## config.mk

```make
export PLATFORM = asap7
export DESIGN_NAME = seven_seg_arbiter
export DESIGN_NICKNAME = d
export VERILOG_FILES = /design/src/rtl/seven_seg_arbiter.sv
export SDC_FILE = /design/constraint.sdc
export NUM_CORES = 1
export LEC_CHECK = 0
export BUFFER_PORTS_ARGS = -buffer_cell BUFx2_ASAP7_75t_R
export CORE_MARGIN = 0.5
export CORE_UTILIZATION = 50
export CORNER = TC
export DETAILED_ROUTE_END_ITERATION = 16
export PLACE_DENSITY_LB_ADDON = 0.15
export SYNTH_ARGS = -nofsm -noshare
export SYNTH_HDL_FRONTEND = slang
export SYNTH_SLANG_ARGS = --single-unit
```

## constraint.sdc

```tcl
# times in ps, capacitances in fF
create_clock -name clk -period 425 [get_ports clk]
set_clock_uncertainty 15 [all_clocks]
set_input_delay 0 -clock clk [delete_from_list [all_inputs] [get_ports clk]]
set_output_delay 0 -clock clk [all_outputs]
set_load 10 [all_outputs]
```

## src/rtl/seven_seg_arbiter.sv

```systemverilog
// seven_seg_arbiter
//   Shares one 8-digit seven-segment display among 4 requesters. Ownership
//   moves round-robin, and each tenure lasts at least HOLD cycles so the
//   shown value stays readable. Every output is registered.
//
// Ports
//   clk        system clock
//   rs         asynchronous active-low reset
//   req        request line per requester (bit i = requester i)
//   req_data   requester words, requester i on [32i+31:32i]
//   gnt        one-hot grant, zero when idle
//   disp_data  word sent to the seven-segment driver
//   disp_owner index of the current owner, 0 when idle
//   disp_busy  high while a grant is held
//   sw         one-cycle pulse on every owner change (idle transitions too)
module seven_seg_arbiter #(
  parameter int          N_REQ     = 4,
  parameter int          HOLD      = 1000,
  parameter logic [31:0] BLANK_VAL = 32'h0000_0000
) (
  input  logic         clk,
  input  logic         rs,
  input  logic [3:0]   req,
  input  logic [127:0] req_data,
  output logic [3:0]   gnt,
  output logic [31:0]  disp_data,
  output logic [1:0]   disp_owner,
  output logic         disp_busy,
  output logic         sw
);

  typedef enum logic {IDLE = 1'b0, OWN = 1'b1} state_t;

  localparam int            CW      = (HOLD > 1) ? $clog2(HOLD) : 1;
  localparam logic [CW-1:0] CNT_MAX = CW'(HOLD - 1);

  state_t           state_q, state_d;
  logic [CW-1:0]    cnt_q, cnt_d;
  logic [1:0]       last_q, last_d;
  logic [1:0]       owner_d;
  logic [3:0]       gnt_d;
  logic [31:0]      data_d;
  logic             busy_d, sw_d;

  logic [3:0][31:0] words;
  logic [1:0]       rr_start;
  logic [1:0]       win;
  logic             win_vld;
  logic             expire, arb;

  assign words = req_data;

  // Round-robin search starts just past the previous owner. In OWN this is
  // the current owner, so it can only re-win when nobody else is asking.
  assign rr_start = (state_q == IDLE) ? 2'(last_q + 2'd1) : 2'(disp_owner + 2'd1);
  assign expire   = (state_q == OWN) && (cnt_q == CNT_MAX);
  assign arb      = (state_q == IDLE) || expire;

  // Scan from the farthest candidate to the nearest so the closest hit wins.
  always_comb begin
    logic [1:0] cand;
    win_vld = 1'b0;
    win     = 2'd0;
    cand    = 2'd0;
    for (int k = 3; k >= 0; k--) begin
      cand = 2'(rr_start + 2'(k));
      if (req[cand]) begin
        win_vld = 1'b1;
        win     = cand;
      end
    end
  end

  // State register (outputs are registered here too)
  always_ff @(posedge clk or negedge rs) begin
    if (!rs) begin
      state_q    <= IDLE;
      cnt_q      <= '0;
      last_q     <= 2'd3;
      disp_owner <= 2'd0;
      gnt        <= 4'b0000;
      disp_data  <= BLANK_VAL;
      disp_busy  <= 1'b0;
      sw         <= 1'b0;
    end else begin
      state_q    <= state_d;
      cnt_q      <= cnt_d;
      last_q     <= last_d;
      disp_owner <= owner_d;
      gnt        <= gnt_d;
      disp_data  <= data_d;
      disp_busy  <= busy_d;
      sw         <= sw_d;
    end
  end

  // Next-state: tenure bookkeeping
  always_comb begin
    state_d = state_q;
    cnt_d   = cnt_q;
    last_d  = last_q;
    owner_d = disp_owner;
    if (arb) begin
      cnt_d = '0;
      if (win_vld) begin
        state_d = OWN;
        last_d  = win;
        owner_d = win;
      end else begin
        state_d = IDLE;
        owner_d = 2'd0;
      end
    end else if (cnt_q != CNT_MAX) begin
      cnt_d = cnt_q + 1'b1;
    end
  end

  // Output values for the next cycle
  always_comb begin
    gnt_d  = gnt;
    data_d = disp_data;
    busy_d = disp_busy;
    sw_d   = 1'b0;
    if (arb) begin
      if (win_vld) begin
        gnt_d  = 4'b0001 << win;
        data_d = words[win];
        busy_d = 1'b1;
        sw_d   = (state_q == IDLE) || (win != disp_owner);
      end else begin
        gnt_d  = 4'b0000;
        data_d = BLANK_VAL;
        busy_d = 1'b0;
        sw_d   = (state_q == OWN);
      end
    end else if (req[disp_owner]) begin
      // Owner still requesting: track its word; otherwise the display freezes.
      data_d = words[disp_owner];
    end
  end

  a_gnt_shape: assert property (@(posedge clk) disable iff (!rs)
    (N_REQ == 4) && $onehot0(gnt) && (!disp_busy || (gnt != 4'b0000)));

endmodule

```

==> out/results.ini, run 1 <==
[status]
status = completed

[grt]
grt.overflow.total = 0
grt_pass1_vias = 7755
grt_usage_pct = 14.6
grt_start_max_net_pins = 72
grt_pass1_wl_um = 3430

[timing]
setup-tns-final_ps = 0
hold_slack_ps = 0.883
relSlewSlack_pct = 28.3
tightest_slew_ps = 230
post-route-period-util_pct = 97.5
setup_violations = 0
final-hold-violation-count = 0
fmax_mhz = 2410
fin_ws_ps = 10.6
period_minus_slack_ps = 414
rsz0062_at_grt = false
drv_slew = 0

[critical_path]
ff2ff_path_depth = 10
crit_end = disp_data[2]
endpoint_kind = register
regToRegEndpoint = disp_data[2]
r2r_slack_ps = 11
cp.arrival_ps = 445
r2r_start = state_q
crit_required_ps = 456
cp-start-kind = register
worstSetupStartpoint = state_q
cp_max_fo = 26
worst-setup-path-type = register to register

[route]
first_pass_iters = 4
drt-m2-wl_um = 667
viasPerCell = 7.22
drc = 0
wirelength_um = 2160
route.m4.wl_um = 302
avgRoutedWirePerCell_um = 1.89
num_vias = 8226
dr.first_iter.drc_count = 231
ant_nets = 0
wl_m3_um = 1120

[synthesis]
synth.yosys.seq_area_share_pct = 25.6
yosysUniqueCellTypes = 32
synthFlopType = DFFASRHQNx1
syn_avg_cell_area_um2 = 0.117
synthArstFlopShare_pct = 100
yosysWarnings = 1
synth_area_um2 = 77.0
ys_ff_latch = 52
synthCells = 658

[hold_path]
worstHoldStart = req_data[124]
hp-class = primary input to register

[placement]
place_congestion = 0.549
dp.final_hpwl_um = 1320
portBuffers = 173
placed_cell_area_um2 = 90.1
dp_slack_ps = 29.2

[power]
p_seq_share_pct = 27.9
p_int_w = 0.000305
netSwitchingFraction_pct = 39.6
clkPwrFrac_pct = 16.3
switchingPower_w = 0.000200
ir_worst_vdd_uv = 1560
p_per_area_nw_per_um2 = 4730
leakage_nw = 83.9
combPwrFrac_pct = 55.8
power_w = 0.000505

[cells_and_area]
design_area_um2 = 107
layout_commonest_cell = BUFx2
drive_gt1_share_pct = 58.3
fill_cells = 825
nNetsFinal = 1183
final_cell_mix = 385 x BUFx2, 132 x AO21x1, 71 x AND2x2
n_antenna_cell = 0
syn_to_final_growth_pct = 38.6

[clock_tree]
cts_buffers = 5
cts_tree = done
clk_latency_ps = 61
cts-root-buf = BUFx4
ctsLongestPathBuffers = 2
path_clk_slew_ps = 31
cts.sinks = 52
cts_max_level = 2

[floorplan]
initial_core_util_pct = 51.4
fp.dieW_um = 13.4
rows = 45
io_pins = 174
die-area_um2 = 180
fp.coreArea_um2 = 150
chipHeight_um = 13.4

[run]
maxCapViolations = 0

## worst max-delay path, stage by stage, from the launching register on
cell and delay, ps:
DFFASRHQNx1 66, BUFx3 25, AND2x2 20, AO21x2 32, AO221x2 43, NAND3x2 53, BUFx6f 45, AO21x1 26
BUFx2 18, AO221x2 29, BUFx2 18
## state kept, by name, summed over array words and instances, names as in the netlist
| register | count |
|---|---|
| cnt_q | 10 |
| disp_data | 32 |
| disp_owner | 2 |
| gnt | 4 |
| last_q | 2 |
| state_q | 1 |
| sw | 1 |
## cells by family (layout without fill, tap and decap cells)
kind of cell | after synthesis | count (layout) | synth area share [%]
AO/OA/AOI/OAI | 247 | 247 | 33.5
XOR/XNOR | 5 | 5 | 1.04
buffers and inverters | 115 | 456 | 10.6
flip-flops | 52 | 52 | 25.6
other | 1 | 52 | 0.0568
AND/OR/NAND/NOR | 238 | 238 | 29.2
## metrics by stage
step	instances	utilization [%]
after floorplan	709	-
after global placement	918	60.3
after detailed placement	918	60.3
after CTS	1113	69.9
after global routing	1140	71.3
final	1140	71.3
## synth_stat cells (6+ instances only)
cell / count / area (um^2)
OA211x2: 34 / 3.97
AO21x1: 133 / 11.6
NAND2x1: 42 / 3.67
OR2x2: 36 / 3.15
AO221x2: 11 / 1.76
NOR2x1: 6 / 0.525
DFFASRHQNx1: 52 / 19.7
AND3x1: 8 / 0.700
OA21x2: 34 / 3.47
BUFx6f: 12 / 1.75
AO221x1: 23 / 3.35
BUFx3: 11 / 0.962
AND2x2: 71 / 6.21
BUFx2: 48 / 3.50
INVx1: 43 / 1.88
AND4x1: 64 / 6.53
## how the worst min path moves through the flow
stage | endpoint | slack [ps] | cells past startpoint
global placement | disp_data[4] | 32 | 3
CTS | disp_data[8] | -15 | 4
finish | disp_data[28] | 0.9 | 5
floorplan | last_q[0] | -42 | 0
detailed placement | disp_data[19] | 33 | 3
global route | disp_data[28] | 1 | 5
## layout make-up
type | instances | area, um^2 | share of cell area, %
tap | 90 | 2.62 | 2.46
timing repair buffer | 404 | 30.1 | 28.3
multi-input combinational | 490 | 49.0 | 46.0
inverter | 44 | 1.98 | 1.86
clock buffer | 6 | 0.685 | 0.643
sequential | 52 | 19.7 | 18.5
clock inverter | 2 | 0.175 | 0.164
tie | 52 | 2.27 | 2.13
## timing repair
action                     in CTS  in global routing
setup buffers                   0                  2
hold buffers                  187                 25
setup endpoints to repair       0                 27
hold endpoints to repair       85                 13
resized for setup               0                  0
## layer usage
layer	up-vias	global-route usage, %	part of all wire (%)
M1	3090	-	-
M2	4225	31.0	31
M3	792	32.4	52
M4	119	3.44	14
M5	0	3.19	3.4
M6	0	0	0
M7	-	0	0
## power by group through the flow
stage          sequential (W)  combinational [W]   clock, W
6_report             0.000141           0.000281  0.0000823
5_1_grt              0.000142           0.000291  0.0000860
4_1_cts              0.000141           0.000272  0.0000824
3_5_place_dp         0.000144           0.000228          0
2_1_floorplan        0.000143           0.000179          0
3_3_place_gp         0.000144           0.000226          0
(Power assumes the default switching activity.)
==> run 2: changes to the inputs <==
- SETUP_SLACK_MARGIN: not set -> 50.0
==> out/results.ini, run 2 (synthesis gave the netlist of run 1 again) <==
[clock_tree]
cts-root-buf = BUFx4
cts_buffers = 5  ; unchanged
cts.sinks = 52  ; unchanged
ctsLongestPathBuffers = 2  ; unchanged
path_clk_slew_ps = 31  ; about the same
cts_tree = done
clk_latency_ps = 61  ; about the same
cts_max_level = 2  ; unchanged

[timing]
hold_slack_ps = -0.499  ; -1.38 ps
drv_slew = 0  ; unchanged
relSlewSlack_pct = 27.3  ; -0.94 points
post-route-period-util_pct = 87.8  ; -9.7 points
rsz0062_at_grt = false
fmax_mhz = 2680  ; +11%
period_minus_slack_ps = 373  ; -41.2 ps
setup-tns-final_ps = 0  ; unchanged
tightest_slew_ps = 233  ; +3.01 ps
final-hold-violation-count = 2  ; +2
setup_violations = 0  ; unchanged

[route]
viasPerCell = 7.26  ; +0.58%
drc = 0  ; unchanged
avgRoutedWirePerCell_um = 2.03  ; +7.2%
dr.first_iter.drc_count = 218  ; -5.6%
wirelength_um = 2470  ; +14%
first_pass_iters = 4  ; unchanged
ant_nets = 0  ; unchanged
num_vias = 8811  ; +7.1%

[power]
leakage_nw = 90.2  ; +7.5%
p_per_area_nw_per_um2 = 4480  ; -5.2%
ir_worst_vdd_uv = 1540  ; -1.5%

[placement]
portBuffers = 173  ; unchanged
placed_cell_area_um2 = 90.1  ; unchanged
dp.final_hpwl_um = 1320  ; unchanged
place_congestion = 0.549  ; unchanged

[cells_and_area]
nNetsFinal = 1257  ; +6.3%
layout_commonest_cell = BUFx2
n_antenna_cell = 0  ; unchanged
final_cell_mix = 455 x BUFx2, 132 x AO21x1, 70 x AND2x2
fill_cells = 726  ; -12%
design_area_um2 = 113  ; +5.8%
syn_to_final_growth_pct = 46.6
drive_gt1_share_pct = 61.0  ; +2.7 points
top_register = disp_data
largest_reg_flops = 32  ; unchanged
top_regs = disp_data (32), cnt_q (10), gnt (4)

[floorplan]
chipHeight_um = 13.4  ; unchanged
io_pins = 174  ; unchanged
initial_core_util_pct = 51.4  ; unchanged
rows = 45  ; unchanged
die-area_um2 = 180  ; unchanged
fp.coreArea_um2 = 150  ; unchanged
fp.dieW_um = 13.4  ; unchanged

[grt]
grt_usage_pct = 14.9  ; +0.30 points
grt.overflow.total = 0  ; unchanged
grt_start_max_net_pins = 72  ; unchanged
grt_pass1_wl_um = 3510  ; +2.2%
grt_pass1_vias = 7660  ; -1.2%

[critical_path]
cp.arrival_ps = 415  ; -30 ps
worst-setup-path-type = register to register
crit_required_ps = 467  ; +11 ps
endpoint_kind = register
cp_max_fo = 71  ; +170%
cpPeakStageDelay_ps = 67  ; +2 ps
crit_chain = BUFx8 > INVx2 > BUFx4 > AO21x1 > OR2x2 > OA21x2 > OA211x2 > AO221x1
cp-start-kind = register
crit_slowest_cell = DFFASRHQNx1

[run]
maxCapViolations = 0  ; unchanged

[status]
status = finished, violations left
violations = hold timing

[hold_path]
hp-class = primary input to register

[run 2: cell count changes in the layout (fill, tap and decap cells not counted), sizes merged]
cell	before	now
BUF	410	482
NAND3	2	3
NOR3	1	2
[run 2: worst max-delay path, delay by kind of cell, from the launching register on]
kind            cells  cell delay, ps
simple gates        1              22
buf+inv             3             107
compound gates      4             115
flops               1              67
[run 2: per-layer routing]
layer / up-vias / track usage (%) / wire [um]
M2: 4494 / 32.3 / 728
M5: 0 / 3.42 / 97
M1: 3242 / - / -
M3: 922 / 32.5 / 1290
M4: 153 / 3.39 / 352
M7: - / 0 / 0
M6: 0 / 0 / 0
[run 2: where the power goes]
part           switching, W  internal [W]
clock network     0.0000503     0.0000317
registers         0.0000104      0.000130
logic              0.000142      0.000141
total              0.000203      0.000303
[run 2: layout make-up]
| type | instances | area, um^2 | area share [%] |
|---|---|---|---|
| sequential | 52 | 19.7 | 17.5 |
| multi-input combinational | 492 | 49.6 | 43.9 |
| tie | 52 | 2.27 | 2.02 |
| tap | 90 | 2.62 | 2.33 |
| timing repair buffer | 476 | 35.8 | 31.8 |
| clock inverter | 2 | 0.175 | 0.155 |
| clock buffer | 6 | 0.685 | 0.607 |
| inverter | 44 | 1.98 | 1.76 |
[run 2: through the flow]
step | total power [W] | hold WS (ps) | setup WS (ps) | utilization [%] | cells
5_1_grt | 0.000519 | 0.108 | 48.5 | 75.4 | 1214
3_3_place_gp | 0.000371 | 32.4 | 35.4 | 60.3 | 918
4_1_cts | 0.000484 | -23.1 | 50.5 | 70.3 | 1116
2_1_floorplan | 0.000322 | -41.7 | 90.5 | - | 709
6_report | 0.000506 | -0.499 | 51.8 | 75.4 | 1214
3_5_place_dp | 0.000372 | 32.8 | 29.2 | 60.3 | 918
[run 2: worst paths after layout]
| path | from | endpoint | slack, ps | cells past startpoint |
|---|---|---|---|---|
| setup / recovery | disp_owner[0] | disp_data[14] | 52 | 8 |
| hold / removal | req_data[110] | disp_data[14] | -0.5 | 5 |
| setup reg to reg | disp_owner[0] | disp_data[14] | 52 | 8 |
| hold reg to reg | gnt[2] | gnt[2] | 42 | 1 |
| max in group asynchronous | rs | gnt[3] | 281 | 7 |
| min in group asynchronous | rs | last_q[1] | 8 | 7 |
[run 2: what timing repair did]
item	in CTS	in global routing
endpoints found under the hold margin	85	33
pin swaps	1	3
endpoints found under the setup margin	36	34
gates cloned	1	2
setup buffers	2	1
gates resized for setup	1	10
hold buffers	187	95
==> run 3: changes to the inputs <==
- PLACE_DENSITY: not set -> 0.78
- PLACE_DENSITY_LB_ADDON: 0.15 -> not set
==> out/results.ini, run 3 (synthesis gave the netlist of run 1 again) <==
[critical_path]
regToRegEndpoint = disp_data[3]
crit_required_ps = 469  ; +2 ps
r2r_slack_ps = 53  ; about the same
cpPeakStageDelay_ps = 61  ; -7 ps
endpoint_kind = register
crit_slowest_cell = DFFASRHQNx1
cp.arrival_ps = 417  ; about the same
cpMostUsedCell = AO221x2
r2r_start = state_q
ff2ff_path_depth = 8  ; unchanged
cp-start-kind = register
cp_max_fo = 64  ; -9.9%
worst-setup-path-type = register to register
crit_chain = BUFx3 > AND2x2 > AO21x2 > AO221x2 > BUFx6f > AND4x1 > AO21x1 > AO221x2

[route]
dr.first_iter.drc_count = 213  ; -2.3%
wl_m3_um = 1330  ; +3.3%
num_vias = 8763  ; -0.54%
ant_nets = 0  ; unchanged
wirelength_um = 2440  ; -0.97%
avgRoutedWirePerCell_um = 2.03  ; +0.18%
drc = 0  ; unchanged
viasPerCell = 7.30  ; +0.62%
first_pass_iters = 4  ; unchanged
route.m4.wl_um = 294  ; -16%
drt-m2-wl_um = 714  ; -1.9%

[timing]
rsz0062_at_grt = false
post-route-period-util_pct = 87.6  ; -0.19 points
setup-tns-final_ps = 0  ; unchanged
setup_violations = 0  ; unchanged
fmax_mhz = 2690  ; +0.22%
tightest_slew_ps = 184  ; -48.1 ps
relSlewSlack_pct = 42.4  ; +15 points
final-hold-violation-count = 4  ; +2
drv_slew = 0  ; unchanged
hold_slack_ps = -1.06  ; -0.562 ps
period_minus_slack_ps = 372  ; -0.808 ps

[cells_and_area]
top_register = disp_data
nNetsFinal = 1244  ; -1.0%
design_area_um2 = 111  ; -1.2%
final_cell_mix = 438 x BUFx2, 132 x AO21x1, 70 x AND2x2
layout_commonest_cell = BUFx2
layout.cells.non_filler = 1200  ; -1.2%
fill_cells = 680  ; -6.3%
largest_reg_flops = 32  ; unchanged
top_regs = disp_data (32), cnt_q (10), gnt (4)
n_antenna_cell = 0  ; unchanged
seqCellArea_um2 = 19.7  ; unchanged
drive_gt1_share_pct = 60.7  ; -0.31 points
multi_input_area_um2 = 49.4  ; -0.32%
syn_to_final_growth_pct = 44.9

[grt]
grt_start_max_net_pins = 65  ; -9.7%
grt.overflow.total = 0  ; unchanged
grt_usage_pct = 15.2  ; +0.38 points
grt_pass1_wl_um = 3610  ; +2.9%
grtUsagem3_pct = 34.6  ; +2.2 points
grtUsagem2_pct = 31.9  ; -0.37 points
grt.busiest_layer = M3
grt_use_m4_pct = 2.50  ; -0.89 points
grt_pass1_vias = 7998  ; +4.4%

[placement]
placed_cell_area_um2 = 90.2  ; about the same
portBuffers = 173  ; unchanged
dp.final_hpwl_um = 1380  ; +4.6%
post-place-cells = 919  ; +0.11%
place_congestion = 0.574  ; +4.4%

[hold_path]
worstHoldStart = req_data[124]
hold_path_depth = 5  ; unchanged
whs_endpoint = disp_data[28]
hp-class = primary input to register

[floorplan]
io_pins = 174  ; unchanged
initial_core_util_pct = 51.4  ; unchanged
chipHeight_um = 13.4  ; unchanged
rows = 45  ; unchanged
die-area_um2 = 180  ; unchanged
fp.coreArea_um2 = 150  ; unchanged
fp.dieW_um = 13.4  ; unchanged

[clock_tree]
cts_tree = done
cts.sinks = 52  ; unchanged
cts-root-buf = BUFx4
cts_max_level = 2  ; unchanged
clk_latency_ps = 61  ; about the same
ctsLongestPathBuffers = 2  ; unchanged
path_clk_slew_ps = 32  ; +2 ps
cts_buffers = 5  ; unchanged

[power]
p_per_area_nw_per_um2 = 4490  ; +0.12%
ir_worst_vdd_uv = 1580  ; +2.5%
leakage_nw = 88.4  ; -1.9%

[status]
violations = hold timing
status = finished, violations left

[run]
maxCapViolations = 0  ; unchanged

[run 3: report_power, final]
part,total [W],switching [W],internal [W]
combinational,0.000278,0.000141,0.000137
clock,0.0000815,0.0000489,0.0000326
sequential,0.000141,0.0000107,0.000130
[run 3: worst max-delay path by stage]
stage	cells after the start	slack, ps	start	to
finish	8	53	state_q	disp_data[3]
global route	8	52	state_q	disp_data[6]
CTS	8	53	state_q	disp_data[27]
detailed placement	7	15	state_q	disp_data[3]
global placement	6	27	state_q	disp_data[9]
floorplan	9	90	disp_owner[1]	disp_data[0]
[run 3: layer usage]
| layer | vias up | part of all wire, % |
|---|---|---|
| M1 | 3212 | - |
| M2 | 4543 | 29 |
| M3 | 862 | 54 |
| M4 | 146 | 12 |
| M5 | 0 | 4.2 |
| M6 | 0 | 0 |
| M7 | - | 0 |
[run 3: area by class of cell]
class | instances | share of cell area, %
Multi-Input combinational cell | 491 | 44.3
Timing Repair Buffer | 464 | 31.1
Sequential cell | 52 | 17.7
Tap cell | 90 | 2.35
Tie cell | 52 | 2.04
Inverter | 44 | 1.79
Clock buffer | 6 | 0.641
Clock inverter | 1 | 0.0785
[run 3: stage by stage]
stage	utilization, %	total power, W	setup slack (ps)
floorplan	-	0.000322	90.5
global placement	60.3	0.000371	27.3
detailed placement	60.3	0.000373	15.4
CTS	70.4	0.000479	52.7
global route	74.5	0.000512	52.2
finish	74.5	0.000501	52.6
[run 3: what timing repair did]
action,4_1_cts,5_1_grt
endpoints found under the hold margin,68,33
pin swaps,1,1
gates cloned,1,0
setup endpoints to repair,33,32
gates resized for setup,5,3
setup buffers,2,6
hold buffers,188,77
[run 3: worst max-delay path: cells and delay by family (launching register included)]
family	cells	cell delay [ps]
and+or+nand+nor	2	65
AOI/OAI and AO/OA	4	135
DFF	1	61
buffers and inverters	2	61
